`config.mk`:
```
export PLATFORM = asap7
export DESIGN_NAME = ram_arbiter
export DESIGN_NICKNAME = d
export VERILOG_FILES = /design/src/rtl/ram_arbiter.sv
export SDC_FILE = /design/constraint.sdc
export NUM_CORES = 1
export LEC_CHECK = 0
export BUFFER_PORTS_ARGS = -buffer_cell BUFx2_ASAP7_75t_R
export CORE_UTILIZATION = 40
export CORNER = TC
export CTS_BUF_LIST = BUFx4_ASAP7_75t_R
export CTS_CLUSTER_SIZE = 10
export DETAILED_ROUTE_END_ITERATION = 6
export SETUP_SLACK_MARGIN = 40.0
export SLEW_MARGIN = 10
export SYNTH_ARGS = -nofsm -noshare
export SYNTH_HDL_FRONTEND = slang
export SYNTH_SLANG_ARGS = --single-unit
```
`constraint.sdc`:
```
# times in ps, capacitances in fF
create_clock -name clock -period 2000 [get_ports clock]
set_input_delay 200 -clock clock [delete_from_list [all_inputs] [get_ports clock]]
set_output_delay 200 -clock clock [all_outputs]
set_load 5 [all_outputs]
```
`src/rtl/ram_arbiter.sv`:
```
// ram_arbiter: round-robin arbiter sharing one single-ported RAM between the
// instruction-fetch and data ports. Each port buffers one pending request;
// a WAIT-state timer turns a missing RAM ready into an error response.

package ram_arbiter_pkg;

    typedef struct packed {
        logic        mem_valid;
        logic [31:0] mem_addr;
        logic [31:0] mem_wdata;
        logic [3:0]  mem_wstrb;
    } mem_in_type;

    typedef struct packed {
        logic [31:0] mem_rdata;
        logic        mem_error;
        logic        mem_ready;
    } mem_out_type;

endpackage

module ram_arbiter
    import ram_arbiter_pkg::*;
#(
    parameter int timeout = 16
) (
    input  logic        reset,
    input  logic        clock,
    input  mem_in_type  imem_in,
    output mem_out_type imem_out,
    input  mem_in_type  dmem_in,
    output mem_out_type dmem_out,
    output mem_in_type  ram_in,
    input  mem_out_type ram_out
);

    localparam logic [1:0] IDLE  = 2'd0;
    localparam logic [1:0] ISSUE = 2'd1;
    localparam logic [1:0] WAIT  = 2'd2;

    localparam logic PORT_I = 1'b0;
    localparam logic PORT_D = 1'b1;

    localparam logic [7:0] TIMEOUT_LAST = 8'(timeout - 1);

    logic [1:0]  state;
    logic [1:0]  state_next;
    logic        owner;
    logic        last;
    logic [7:0]  timer;

    mem_in_type  islot;
    mem_in_type  dslot;
    mem_in_type  islot_next;
    mem_in_type  dslot_next;

    logic        ram_done;
    logic        timed_out;
    logic        done;
    logic        i_clear;
    logic        d_clear;
    logic        any_next;
    logic        pick_d;
    logic        start_issue;
    mem_out_type resp;

    // Completion happens only in WAIT: either RAM answers or the timer expires
    always_comb begin
        ram_done  = (state == WAIT) && ram_out.mem_ready;
        timed_out = (state == WAIT) && !ram_out.mem_ready && (timer == TIMEOUT_LAST);
        done      = ram_done || timed_out;
        i_clear   = done && (owner == PORT_I);
        d_clear   = done && (owner == PORT_D);
    end

    // Slot contents after this edge; a pulse is taken when the slot is free or being returned now
    always_comb begin
        islot_next = islot;
        dslot_next = dslot;
        if (i_clear) begin
            islot_next.mem_valid = 1'b0;
        end
        if (d_clear) begin
            dslot_next.mem_valid = 1'b0;
        end
        if (imem_in.mem_valid && (!islot.mem_valid || i_clear)) begin
            islot_next = imem_in;
        end
        if (dmem_in.mem_valid && (!dslot.mem_valid || d_clear)) begin
            dslot_next = dmem_in;
        end
    end

    // Round-robin pick on the post-edge slots so a same-cycle pulse can win immediately
    always_comb begin
        any_next    = islot_next.mem_valid || dslot_next.mem_valid;
        pick_d      = dslot_next.mem_valid && (!islot_next.mem_valid || (last == PORT_I));
        start_issue = ((state == IDLE) || done) && any_next;
    end

    // Next-state selection for the IDLE/ISSUE/WAIT sequencer
    always_comb begin
        state_next = state;
        case (state)
            IDLE: begin
                if (any_next) begin
                    state_next = ISSUE;
                end
            end
            ISSUE: begin
                state_next = WAIT;
            end
            WAIT: begin
                if (done) begin
                    state_next = any_next ? ISSUE : IDLE;
                end
            end
            default: begin
                state_next = IDLE;
            end
        endcase
    end

    // Owner sees RAM's answer on ready, or a forced error with zero data on timeout
    always_comb begin
        resp = '0;
        if (done) begin
            resp.mem_ready = 1'b1;
            resp.mem_error = ram_done ? ram_out.mem_error : 1'b1;
            resp.mem_rdata = ram_done ? ram_out.mem_rdata : 32'h0;
        end
        imem_out = (owner == PORT_I) ? resp : '0;
        dmem_out = (owner == PORT_D) ? resp : '0;
    end

    // Sequencer state and the two pending-request slots
    always_ff @(posedge clock or posedge reset) begin
        if (reset) begin
            state <= IDLE;
            islot <= '0;
            dslot <= '0;
        end else begin
            state <= state_next;
            islot <= islot_next;
            dslot <= dslot_next;
        end
    end

    // Grant bookkeeping and the registered RAM request, valid only during ISSUE
    always_ff @(posedge clock or posedge reset) begin
        if (reset) begin
            owner  <= PORT_I;
            last   <= PORT_D;
            ram_in <= '0;
        end else if (start_issue) begin
            owner  <= pick_d;
            last   <= pick_d;
            ram_in <= pick_d ? dslot_next : islot_next;
        end else begin
            ram_in <= '0;
        end
    end

    // WAIT-cycle counter, restarted on every ISSUE so each access gets a full window
    always_ff @(posedge clock or posedge reset) begin
        if (reset) begin
            timer <= 8'd0;
        end else if (state == ISSUE) begin
            timer <= 8'd0;
        end else if (state == WAIT) begin
            timer <= timer + 8'd1;
        end
    end

endmodule

```
## Word-level counts from Yosys, hierarchy flattened

Index checks and enable logic that the tools add are counted.

- Register bits: 219
- Input port bits: 174
- Logic and storage cells: 63

- Mux-type cells: 17
- Reduce and logical (&&, ||, !) cells: 22
- Bitwise logic cells: 2
- Add/sub/neg operators: 1
- Equal/unequal tests: 5

Operators by type and width:

| cell | number |
|---|---|
| $mux 69 | 4 |
| $mux 34 | 3 |
| $mux 32 | 1 |
| $mux 8 | 2 |
| $logic_and 1x1->1 | 9 |
| $add 8x1->8 const B | 1 |
| $eq 8x4->1 const B | 1 |
| $logic_or 1x1->1 | 6 |
| $pmux 2 s3 | 1 |
| $logic_not 1->1 | 4 |
| $mux 1 | 4 |
| $mux 2 | 2 |
| $ne 2x2->1 const B | 2 |
| $eq 2x1->1 const B | 1 |
| $eq 2x2->1 const B | 1 |
| $logic_not 2->1 | 1 |
| $not 1->1 | 2 |
| $reduce_and 2->1 | 1 |
| $reduce_bool 2->1 | 1 |

## Longest topological paths before layout

Gate-level depths: netlist of the first run.

- Word-level depth: 13
- Depth in mapped cells: 10

## Worst setup path before layout of the first run

No wires, ideal clock.

- Kind: in2out
- From: in ram_out[0] (netlist name)
- To: out dmem_out[10] (netlist name)
- Arrival time: 336.7 ps
- Path slack: 1463.3 ps
- Stages: 4
- Buffers on the path: 2
- Path through: AND3x1 -> BUFx2 -> BUFx2 -> AND3x1

RTL lines:

| what | line | RTL |
|---|---|---|
| start: declaration | 34 | `input mem_out_type ram_out` |
| end: declaration | 32 | `output mem_out_type dmem_out,` |

## Final worst setup path of the first run

- From: reg owner
- To: reg ram_in[8] (netlist name)

- Word-level cells in the longest chain between the ends: 10

Ends and longest elaborated chain:

| what | line | RTL |
|---|---|---|
| start: declaration | 48 | `logic owner;` |
| start signal: assignment | 156 | `owner <= pick_d;` |
| $not 1->1 | -- |  |
| $logic_and 1x1->1 | 72 | `i_clear = done && (owner == PORT_I);` |
| $logic_or 1x1->1 | 86 | `if (imem_in.mem_valid && (!islot.mem_valid \|\| i_clear)) begin` |
| $logic_and 1x1->1 | 86 |  |
| $mux 69 | 86 |  |
| $logic_not 1->1 | 97 | `pick_d = dslot_next.mem_valid && (!islot_next.mem_valid \|\| (last == PORT_I));` |
| $logic_or 1x1->1 | 97 |  |
| $logic_and 1x1->1 | 97 |  |
| $mux 69 | 158 | `ram_in <= pick_d ? dslot_next : islot_next;` |
| $mux 69 * | 155 | `end else if (start_issue) begin` |
| end signal: assignment | 158 |  |
| end: declaration | 33 | `output mem_in_type ram_in,` |

Mark *: on every way between the ends. The rest lies on a longest branch, timed or not.
A chain may end at the register's enable or synchronous reset.

==> results, run 1 <==
- For the finished layout, the period the worst path requires is 657 ps.
- The number of global-route vias before repair came to 10600.
- The transition at the pin with the smallest max-transition slack is 273 ps.
- The number of different library cells used by synthesis comes to 32.
- IR analysis of the VDD net gives a maximum drop of 0.949 mV.
- The number of pins exceeding their max-slew limit in the final report is 0.
- In the final layout, the multi-input gates occupy 60.7 µm².
- The half-perimeter wire length after detailed placement is 2400 µm.
- The maximum clock insertion buffer count is 3.
- The pin count of the biggest net entering global routing is 137.
- The share of total power dissipated in the clock network is 0.158.
- After clock tree synthesis, the flow added hold-fix buffers numbering 0.
- The initial utilization of the core area, before any placement, comes to 0.405.
- The internal power of the cells is 404 µW.
- The synthesized design contains 219 register bits.
- The total iterations of the first detailed-routing run is 4.
- Once the clock tree was built, the setup fixing pass inserted 0 buffers.
- Once layout is complete, the utilization of the core stands at 0.507.
- Final hold analysis gives a worst-case slack of 68.8 ps.
- From bottom edge to top edge, the die measures 21.6 µm.
- The area of the placeable core is 381 µm².
- The count of buffers added on input and output ports is 310.
- The sequential-to-total area share from yosys stat is 0.538.
- The maximum fanout encountered on the critical timing path is 70.
- The CTS H-tree depth is 2.
- Registers take 83.0 µm².
- The maximum frequency from static timing analysis is 1.52 GHz.
- The final weighted congestion in routability-driven placement is 0.543.
- Global routing finished with a remaining overflow of 0.
- Setup repair after global routing left no endpoint under its margin.
- The most congested layer reported by global routing is M2.
- In the global route stage, M3 resource usage came out at 0.185.
- The area enclosed by the die boundary is 468 µm².
- The portion of total power attributed to sequential cells is 0.373.
- The area added between synthesis and finish is 25.4%.
- For the worst setup path, the data required time is 2069 ps.
- The relative contribution of combinational cells to total power is 0.469.
- Measured against its own limit, the worst slew margin works out to 0.146.
- After clock tree synthesis, the clock-pin slew on the worst setup and hold paths is 18 ps.
- The flow ran to the end, and the final reports show no timing, DRC or antenna violations.
- The type of the worst min-delay path is flop to flop.
- The clock tree skew after final layout is 5.56 ps.
- The total track usage is 0.0951.
- The repair_antennas step left the layout with diodes totalling 0.
- The post-route fraction of the period consumed by the critical path is 0.328.
- Averaged over all synthesized cells, the footprint is 0.156 µm².
- TritonCTS built the clock tree.
- CTS saw 219 sinks.
- The final route contains 11300 vias.
- For this block, wires on M2 add up to 1400 µm.
- Row generation in the floorplan step produced 72 rows.
- The post-detailed-route count of antenna-violating nets is 0.
- The M4 routing resource usage after global routing is 0.0367.
- In the final design database the tool counted 1662 nets.
- In the global route stage, M2 resource usage came out at 0.224.
- For the worst-skew pair, the clock arrives at the later sink with an insertion delay of 90 ps.
- The routed via count divided by cell count is 6.83.
- The first routing iteration left 281 violations.
- The number of fillers in the final layout is 2076.
- Max-cap violations in this run came to 0.
- Pin placement for this block handled 311 I/O pins.
- Setup violations remaining at the end of the flow were counted as 0.
- The top cell types in the final layout, fill and taps aside, are 309 x BUFx2_ASAP7_75t_R, 219 x DFFASRHQNx1_ASAP7_75t_R, 219 x TIEHIx1_ASAP7_75t_R.
- Leaving out fill and tap cells, the most frequent cell in the layout is BUFx2_ASAP7_75t_R.
- After detailed routing, the average wire length per cell comes to 2.25 µm.
- The power density over the cells is 3310 nW/µm².
- For this design the total switching power over the nets is 235 µW.
- Data on the critical path arrives at its endpoint at 726 ps.
- The power after layout is 640 µW.
- The number of warnings printed during yosys synthesis is 1.
- The critical path endpoint category is a flop.
- The worst setup path is launched from a flop.
- The gate count of the mapped netlist is 988.
- The number of hold violations in the final report is 0.
- The classification of the worst setup path is flop to flop.
- Gates resized during post-CTS repair numbered 0.
- For this design the static power due to leakage is 131 nW.
- The floorplan step set the die width to 21.6 µm.
- For this block, the routed nets add up to 3730 µm of wire.
- The M3 wire length is 1720 µm.
- In the detailed route, the total length drawn on M4 is 472 µm.
- The cell sitting at the root of the clock tree is a BUFx4_ASAP7_75t_R.
- Of the cells placed in the final design, the portion with a size suffix greater than 1 is 0.408.
- The number of remaining DRC errors is 0.
- The global-route wire length before repair is 5690 µm.
- In the final timing run, aggregate negative setup slack is 0 ps.
- TritonCTS created 40 clock buffers.
- The synthesized netlist occupies a cell area of 154 µm².
- Of the total power, the share spent switching nets is 0.368.
[path summary, 6_finish.rpt]
kind / from / end / slack [ps] / cells after the start
hold / removal: dslot[9] / dslot[9] / 69 / 2
max in group asynchronous: reset / last / 1623 / 6
hold reg to reg: dslot[9] / dslot[9] / 69 / 2
min in group asynchronous: reset / dslot[20] / 113 / 2
setup reg to reg: owner / ram_in[8] / 1343 / 7
setup / recovery: owner / ram_in[8] / 1343 / 7
[cells by family (layout without fill, tap and decap cells)]
kind of cell	after synthesis	in the layout	share of synthesized area
other cells	1	219	0.000284
flops	219	219	0.538
buf+inv	169	477	0.0679
simple gates	298	298	0.173
compound gates	300	300	0.219
xor+xnor	1	1	0.00104
[worst max-delay path, cell delays in order, from the launching register on]
cell and delay, ps:
DFFASRHQNx1_ASAP7_75t_R 55, BUFx3_ASAP7_75t_R 52, INVx1_ASAP7_75t_R 111, AND2x2_ASAP7_75t_R 58, AO221x2_ASAP7_75t_R 66, NAND2x1_ASAP7_75t_R 83
OA21x2_ASAP7_75t_R 132, OA211x2_ASAP7_75t_R 47
[routing by layer]
metal | up-vias | share of wire
M7 | - | 0
M6 | 0 | 0
M5 | 0 | 0.039
M4 | 182 | 0.13
M3 | 723 | 0.46
M2 | 6292 | 0.37
M1 | 4134 | -
[power by group through the flow]
stage,registers (mW),logic [mW],clock network [mW]
2_1_floorplan,0.239,0.253,0
3_3_place_gp,0.242,0.294,0
3_5_place_dp,0.242,0.297,0
4_1_cts,0.239,0.297,0.103
5_1_grt,0.242,0.316,0.108
6_report,0.239,0.300,0.101
[layout make-up]
cell class,instances,area share
Tie cell,219,0.0496
Tap cell,144,0.0217
Clock buffer,61,0.0322
Timing Repair Buffer,322,0.131
Multi-Input combinational cell,599,0.314
Sequential cell,219,0.429
Clock inverter,7,0.00211
Inverter,87,0.0200
[cells in the mapped netlist (all sizes together)]
cell type	number	area (µm²)
AO31	1	0.233
OAI22	1	0.146
OA21	5	0.510
AO22	68	8.92
OR2	69	6.04
OR5	2	0.233
AND2	73	6.44
TIEHI	1	0.0437
AO32	1	0.117
NOR2	3	0.262
XNOR2	1	0.160
OR3	2	0.175
AND4	2	0.204
DFFASRHQN	219	83.0
AO221	1	0.146
NAND2	74	6.59
BUF	82	6.65
OAI21	4	0.467
AND5	2	0.583
INV	87	3.82
AOI21	68	7.93
OA211	72	8.40
AO21	79	6.91
AND3	71	6.21
[state kept, by name, summed over array words and instances (netlist names)]
name	flops
last	1
state	2
timer	8
owner	1
ram_in	69
islot	69
dslot	69
[per-stage QoR]
| step | cells | instance area, µm² | setup slack, ps |
|---|---|---|---|
| 2_1_floorplan | 1206 | 164 | 969 |
| 6_report | 1658 | 193 | 1343 |
| 4_1_cts | 1653 | 191 | 1341 |
| 3_5_place_dp | 1585 | 185 | 1342 |
| 3_3_place_gp | 1585 | 185 | 1347 |
| 5_1_grt | 1658 | 193 | 1308 |
Note: power is estimated with default switching activity, not from simulation.
==> inputs of run 2 (changes only) <==
clock period = 685 ps   (was 2000 ps; I/O delays follow)
==> run 2 against run 1 <==
Final area increased by 2.4%. Routed wire length up 4.6%. Combinational power grew to 2.9 times the previous value.
==> results, run 2 (synthesis results as in run 1) <==
- The detail-routed net length per standard cell came to 2.26 µm (+0.22%).
- The clock period minus worst slack is 526 ps (-131 ps).
- The total track usage came to 0.0988 (+0.00364).
- The worst max-slew margin expressed relative to the limit is 0.195 (+0.0493).
- The final weighted congestion in routability-driven placement was 0.539 (-0.88%).
- The number of hold violations in the final report is 0 (unchanged).
- In the final layout, the registers with the most flip-flops are dslot: 69 flops, islot: 69 flops, ram_in: 69 flops.
- The count of non-filler cells in the finished layout is 1731 (+4.4%).
- The clock latency of the later-clocked register in the worst-skew pair is 94 ps (+4 ps).
- The critical path endpoint category is a flop.
- The CTS H-tree depth was 2 (unchanged).
- The total negative slack for setup checks is 0 ps (unchanged).
- Traced cell by cell, the critical path runs through INVx2 > AND3x1 > BUFx3 > AO21x1 > AO21x1 > OA21x2 > OA211x2.
- The post-detailed-route count of antenna-violating nets is 0 (unchanged).
- Setup repair after global routing left no endpoint under its margin.
- The final setup violation count is 0 (unchanged).
- The maximum clock insertion buffer count came to 3 (unchanged).
- The endpoint required time on the critical path was 757 ps (-1312 ps).
- The startpoint identified for the worst register-to-register timing path is state[1].
- The kind of cell adding the most delay to the critical path is compound AO/OA/AOI/OAI gates.
- The count of buffering cells on the critical path with inverters included is 2 (unchanged).
- The sink count of the clock tree was 219 (unchanged).
- The power density over the cells is 9460 nW/µm² (+190%).
- TritonCTS built the clock tree.
- The startpoint type of the worst setup path is a flop.
- The post-route fraction of the period consumed by the critical path is 0.768 (+0.440).
- The number of rows in the core area is 72 (unchanged).
- The net switching component of the power is 697 µW (+200%).
- The internal power of the cells is 1.18 mW (+190%).
- The routed via count divided by cell count came to 6.75 (-1.2%).
- The clock-pin transition on the worst setup and hold timing paths is 19 ps (about the same).
- The relative contribution of combinational cells to total power is 0.471 (+0.002).
- The count of buffers inserted at the top-level ports is 310 (unchanged).
- The number of remaining DRC errors is 0 (unchanged).
- In this run the worst setup path begins at state[1].
- The top cell types in the final layout, fill and taps aside, are 379 x BUFx2_ASAP7_75t_R, 219 x DFFASRHQNx1_ASAP7_75t_R, 219 x TIEHIx1_ASAP7_75t_R.
- The number of max-cap violations is 0 (unchanged).
- The maximum fanout encountered on the critical timing path is 70 (unchanged).
- The area enclosed by the die boundary came to 468 µm² (unchanged).
- The most common cell after layout, fill and taps aside is BUFx2_ASAP7_75t_R.
- In this run the clock root is driven by a BUFx4_ASAP7_75t_R.
- The clock tree skew after final layout came to 6.33 ps (+0.766 ps).
- The transition at the pin with the smallest max-transition slack is 258 ps (-15.8 ps).
- The total number of vias is 11700 (+3.1%).
- The post-CTS setup buffer count is 0 (unchanged).
- The largest vdd supply drop is 3.01 mV (+220%).
- The slowest stage cell on the critical path is OA21x2_ASAP7_75t_R.
- The pin count of the biggest net entering global routing came to 132 (-3.6%).
- The maximum frequency from static timing analysis is 1.90 GHz (+25%).
- The M2 wire length came to 1430 µm (+2.0%).
- The count of placed standard cells including taps came to 1589 (+0.25%).
- The data arrival time of the critical path was 598 ps (-128 ps).
- The cell seen most often among critical-path stages is AO21x1_ASAP7_75t_R.
- The M3 wire length is 1810 µm (+5.1%).
- The path class of the tightest hold or removal check is primary input to flop.
- The fraction of final layout cells sized beyond drive strength 1 is 0.435 (+0.0272).
- The global-route wire length before repair is 5870 µm (+3.2%).
- The half-perimeter wire length after detailed placement is 2440 µm (+1.7%).
- The number of placed I/O pins came to 311 (unchanged).
- The CTS buffer count is 40 (unchanged).
- The critical path's largest stage delay was 125 ps (-7 ps).
- The antenna diode count is 0 (unchanged).
- The run finished with clean final reports.
- The effective utilization at floorplan is 0.405 (unchanged).
- The portion of total power attributed to sequential cells came to 0.371 (-0.002).
- The area added between synthesis and finish is 28.4%.
- The violation count after the first detailed-route iteration was 276 (-1.8%).
- The number of global-route vias before repair is 11000 (+4.1%).
- The final net count is 1733 (+4.3%).
- The switching share of power was 0.372 (+0.00460).
- The length of routed M4 wiring is 518 µm (+9.7%).
- The total leakage power was 135 nW (+3.0%).
- The number of pins exceeding their max-slew limit in the final report is 0 (unchanged).
- The startpoint of the tightest hold check path is dmem_in[62].
- The aggregate global routing overflow is 0 (unchanged).
- The clock group share of total power is 0.158 (about the same).
- The total iterations of the first detailed-routing run is 4 (unchanged).
- The die height came to 21.6 µm (unchanged).
- The routed wire length came to 3910 µm (+4.6%).
- The area of the placeable core came to 381 µm² (unchanged).
- The classification of the worst setup path is flop to flop.
- The horizontal extent of the die came to 21.6 µm (unchanged).
## run 2: cell count changes in the layout (fill, tap and decap cells not counted), moves of 2 or more
| cell | change |
|---|---|
| BUFx2_ASAP7_75t_R | +70 |
| INVx2_ASAP7_75t_R | +4 |
| BUFx6f_ASAP7_75t_R | +4 |
| BUFx4_ASAP7_75t_R | -2 |
## run 2: stage by stage
step	setup slack, ps	hold WS (ps)	instance area (µm²)	total power [mW]	util
5_1_grt	143	4.80	198	1.94	0.519
3_3_place_gp	179	56.5	185	1.57	0.486
3_5_place_dp	172	57.1	185	1.58	0.486
2_1_floorplan	199	68.0	164	1.43	-
6_report	159	13.2	198	1.87	0.519
4_1_cts	160	7.54	197	1.88	0.517
## run 2: worst paths after layout
kind / to / slack (ps) / depth (start not counted)
max in group asynchronous: last / 528 / 5
min: dslot[62] / 13 / 3
max: ram_in[9] / 159 / 7
min in group asynchronous: dslot[18] / 17 / 4
min reg2reg: owner / 56 / 1
max reg2reg: ram_in[9] / 159 / 7
## run 2: layer usage
layer	up-vias	part of all wire	global-route usage
M2	6421	0.36	0.230
M7	-	0	0
M5	0	0.040	0.0266
M1	4278	-	-
M4	179	0.13	0.0383
M6	0	0	0
M3	805	0.46	0.192
## run 2: cell type report
cell class	instances	area, µm²
multi-input cells	599	60.7
clock buffers	59	6.02
fillers	2061	183
tie cells	219	9.58
well taps	144	4.20
inverters	87	3.89
flip-flops and latches	219	83.0
clock inverters	11	0.642
repair buffers	393	29.9
## run 2: timing repair
action / CTS / global route
endpoints found under the hold margin: 69 / 11
hold buffers: 69 / 1
resized for setup: 0 / 0
## run 2: power groups by stage
| stage | sequential (mW) | combinational [mW] | clock, mW |
|---|---|---|---|
| after floorplan | 0.695 | 0.738 | 0 |
| after global placement | 0.704 | 0.870 | 0 |
| after detailed placement | 0.705 | 0.877 | 0 |
| after CTS | 0.696 | 0.885 | 0.300 |
| after global routing | 0.703 | 0.925 | 0.314 |
| final | 0.695 | 0.881 | 0.296 |
## run 2: worst min-delay path: cells and delay by family
kind | cells | cell delay [ps]
buf+inv | 2 | 32
compound gates | 1 | 21
==> inputs of run 3 (changes only) <==
clock period = 520 ps   (was 685 ps; I/O delays follow)
==> run 3 against run 2 <==
The run now ends with negative hold slack unresolved. First-iteration DRC count rose by 41%. Via count rose by 4.8%. Largest power group unchanged. Critical path depth rose by 1. Combinational power rose by 33%. Routed wire length rose by 1.7%. Die area did not move. Global-route usage rose by 0.29 points. Non-clock buffer count rose by 140. Setup slack got worse by 100 ps.
==> results, run 3 (synthesis results as in run 1) <==
- The area of all placed cells without fillers is 207 µm² (+4.4%).
- The clock tree skew after final layout came to 6.04 ps (-0.288 ps).
- The area enclosed by the die boundary is 468 µm² (unchanged).
- The effective utilization at floorplan is 0.405 (unchanged).
- The worst hold slack after final layout was -4.69 ps (-17.9 ps).
- The clock latency of the later-clocked register in the worst-skew pair is 93 ps (about the same).
- The clock-pin transition on the worst setup and hold timing paths is 18 ps (about the same).
- The buffer type at the clock tree root is BUFx4_ASAP7_75t_R.
- The relative contribution of combinational cells to total power is 0.479 (+0.008).
- The length of routed M4 wiring is 481 µm (-7.1%).
- STA classifies the critical path endpoint as a flop.
- The violation count after the first detailed-route iteration was 389 (+41%).
- The portion of total power attributed to sequential cells is 0.375 (+0.004).
- The run finished, with violations left.
- The number of max-cap violations is 0 (unchanged).
- The count of buffers inserted at the top-level ports is 310 (unchanged).
- The slowest stage of the critical path belongs to the cell DFFASRHQNx1_ASAP7_75t_R.
- The number of rows in the core area is 72 (unchanged).
- The clock period minus worst slack is 462 ps (-64.1 ps).
- The endpoint required time on the critical path is 592 ps (-165 ps).
- The post-detailed-route count of antenna-violating nets is 0 (unchanged).
- The kind of cell adding the most delay to the critical path is buffers and inverters.
- The CTS H-tree depth is 2 (unchanged).
- The half-perimeter wire length after detailed placement is 2580 µm (+5.4%).
- The number of global-route vias before repair is 11900 (+8.0%).
- The area of the placeable core is 381 µm² (unchanged).
- Setup repair after global routing left no endpoint under its margin.
- The total negative slack for setup checks was 0 ps (unchanged).
- The clock group share of total power is 0.146 (-0.012).
- The classification of the worst setup path is flop to flop.
- The transition at the pin with the smallest max-transition slack is 244 ps (-13.6 ps).
- The aggregate global routing overflow is 0 (unchanged).
- The internal power of the cells is 1.54 mW (+31%).
- The final weighted congestion in routability-driven placement is 0.537 (-0.33%).
- The maximum frequency from static timing analysis is 2.16 GHz (+14%).
- The fraction of the core area covered by cells at the end of the flow is 0.542 (+0.0228).
- The type of the worst min-delay path is primary input to asynchronous set/reset pin.
- The count of non-filler cells in the finished layout came to 1859 (+7.4%).
- The critical path depth is 8 (+1).
- The number of remaining DRC errors is 0 (unchanged).
- The sink count of the clock tree is 219 (unchanged).
- The worst setup path is launched from a flop.
- The maximum clock insertion buffer count is 3 (unchanged).
- The total number of vias is 12200 (+4.8%).
- The routed via count divided by cell count is 6.59 (-2.4%).
- The data arrival time of the critical path is 535 ps (-64 ps).
- The switching share of power is 0.373 (+0.00106).
- The routed wire length is 3970 µm (+1.7%).
- The power density over the cells is 11900 nW/µm² (+25%).
- The global-route wire length before repair came to 6090 µm (+3.8%).
- The M4 routing resource usage after global routing is 0.0359 (-0.00244).
- The die height is 21.6 µm (unchanged).
- The most common cell after layout, fill and taps aside is BUFx2_ASAP7_75t_R.
- The net switching component of the power came to 915 µW (+31%).
- The count of buffering cells on the critical path with inverters included is 3 (+1).
- Walking the worst path, the cells encountered are INVx2 > AND4x1 > AO221x2 > NAND2x1 > BUFx3 > NAND2x2 > BUFx4 > OA211x2.
- The CTS buffer count was 40 (unchanged).
- The number of fillers in the final layout is 2098 (+1.8%).
- The pin count of the biggest net entering global routing is 127 (-3.8%).
- The maximum fanout encountered on the critical timing path is 38 (-46%).
- The checks that failed: negative hold slack.
- The routing usage on M3 was 0.209 (+0.0168).
- The cell count of the worst reg-to-reg path is 8 (+1).
- The antenna diode count is 0 (unchanged).
- The M2 wire length came to 1440 µm (+1.3%).
- The worst max-slew margin expressed relative to the limit is 0.237 (+0.0426).
- The count of placed standard cells including taps is 1596 (+0.44%).
- The critical path's largest stage delay is 86 ps (-39 ps).
- The top cell types in the final layout, fill and taps aside, are 514 x BUFx2_ASAP7_75t_R, 219 x DFFASRHQNx1_ASAP7_75t_R, 219 x TIEHIx1_ASAP7_75t_R.
- The total leakage power is 143 nW (+5.8%).
- The number of pins exceeding their max-slew limit in the final report is 0 (unchanged).
- The total track usage is 0.102 (+0.00292).
- The CTS tree is done.
- The detail-routed net length per standard cell is 2.14 µm (-5.3%).
- The largest registers in the layout are dslot: 69 flops, islot: 69 flops, ram_in: 69 flops.
- The M3 wire length came to 1900 µm (+5.3%).
- The total iterations of the first detailed-routing run is 3 (-1).
- The number of placed I/O pins is 311 (unchanged).
- From synthesis to final layout, the design area changed by 34.0%.
- The area after detailed placement was 186 µm² (+0.36%).
- The M2 layer usage reported by global route is 0.229 (-0.000947).
- The largest vdd supply drop is 2.94 mV (-2.4%).
- The horizontal extent of the die is 21.6 µm (unchanged).
- The fraction of final layout cells sized beyond drive strength 1 came to 0.478 (+0.0421).
- In this run the most used layer during global routing was M2.
- The final net count came to 1873 (+8.1%).
- The final setup violation count was 0 (unchanged).
- The power after layout came to 2.45 mW (+31%).
- The post-route fraction of the period consumed by the critical path is 0.889 (+0.120).
- The number of hold violations in the final report is 5 (+5).
-- run 3: changes by cell type in the layout (fill, tap and decap cells not counted), sizes merged --
cell and change:
BUF +134, INV -6
-- run 3: worst paths after layout --
check / from / to / slack [ps]
worst max-delay path: state[1] / ram_in[35] / 58
worst min-delay path: reset / dslot[19] / -5
worst max register to register: state[1] / ram_in[35] / 58
worst min register to register: dslot[14] / dslot[14] / 69
max in group asynchronous: reset / islot[42] / 371
min in group clock: imem_in[68] / islot[68] / 6
-- run 3: what timing repair did --
action,in CTS,in global routing
setup endpoints to repair,0,27
setup buffers,0,0
hold endpoints to repair,137,1
gates resized for setup,0,2
hold buffers,204,1
-- run 3: final cells by class --
class	count	area, µm²	area share
well taps	144	4.20	0.0203
clock buffers	53	5.41	0.0262
clock inverters	5	0.292	0.00141
inverters	87	3.89	0.0188
repair buffers	533	39.6	0.191
flip-flops and latches	219	83.0	0.402
multi-input cells	599	60.7	0.294
tie cells	219	9.58	0.0464
-- run 3: stage by stage --
stage / hold slack, ps / setup WS (ps)
finish: -4.69 / 57.9
floorplan: 59.6 / 50.8
detailed placement: 69.9 / 57.9
global route: 0.303 / 41.7
CTS: 1.55 / 55.2
global placement: 69.2 / 63.7
-- run 3: metal layers --
metal,share of wire,vias to the layer above
M7,0,-
M6,0,0
M5,0.036,0
M4,0.12,155
M3,0.48,761
M2,0.36,6785
M1,-,4546
-- run 3: power groups by stage --
stage / Combinational, mW / Clock (mW) / Sequential (mW)
after floorplan: 0.972 / 0 / 0.915
after global placement: 1.14 / 0 / 0.931
after detailed placement: 1.15 / 0 / 0.932
after CTS: 1.18 / 0.362 / 0.921
after global routing: 1.23 / 0.380 / 0.931
final: 1.17 / 0.358 / 0.920
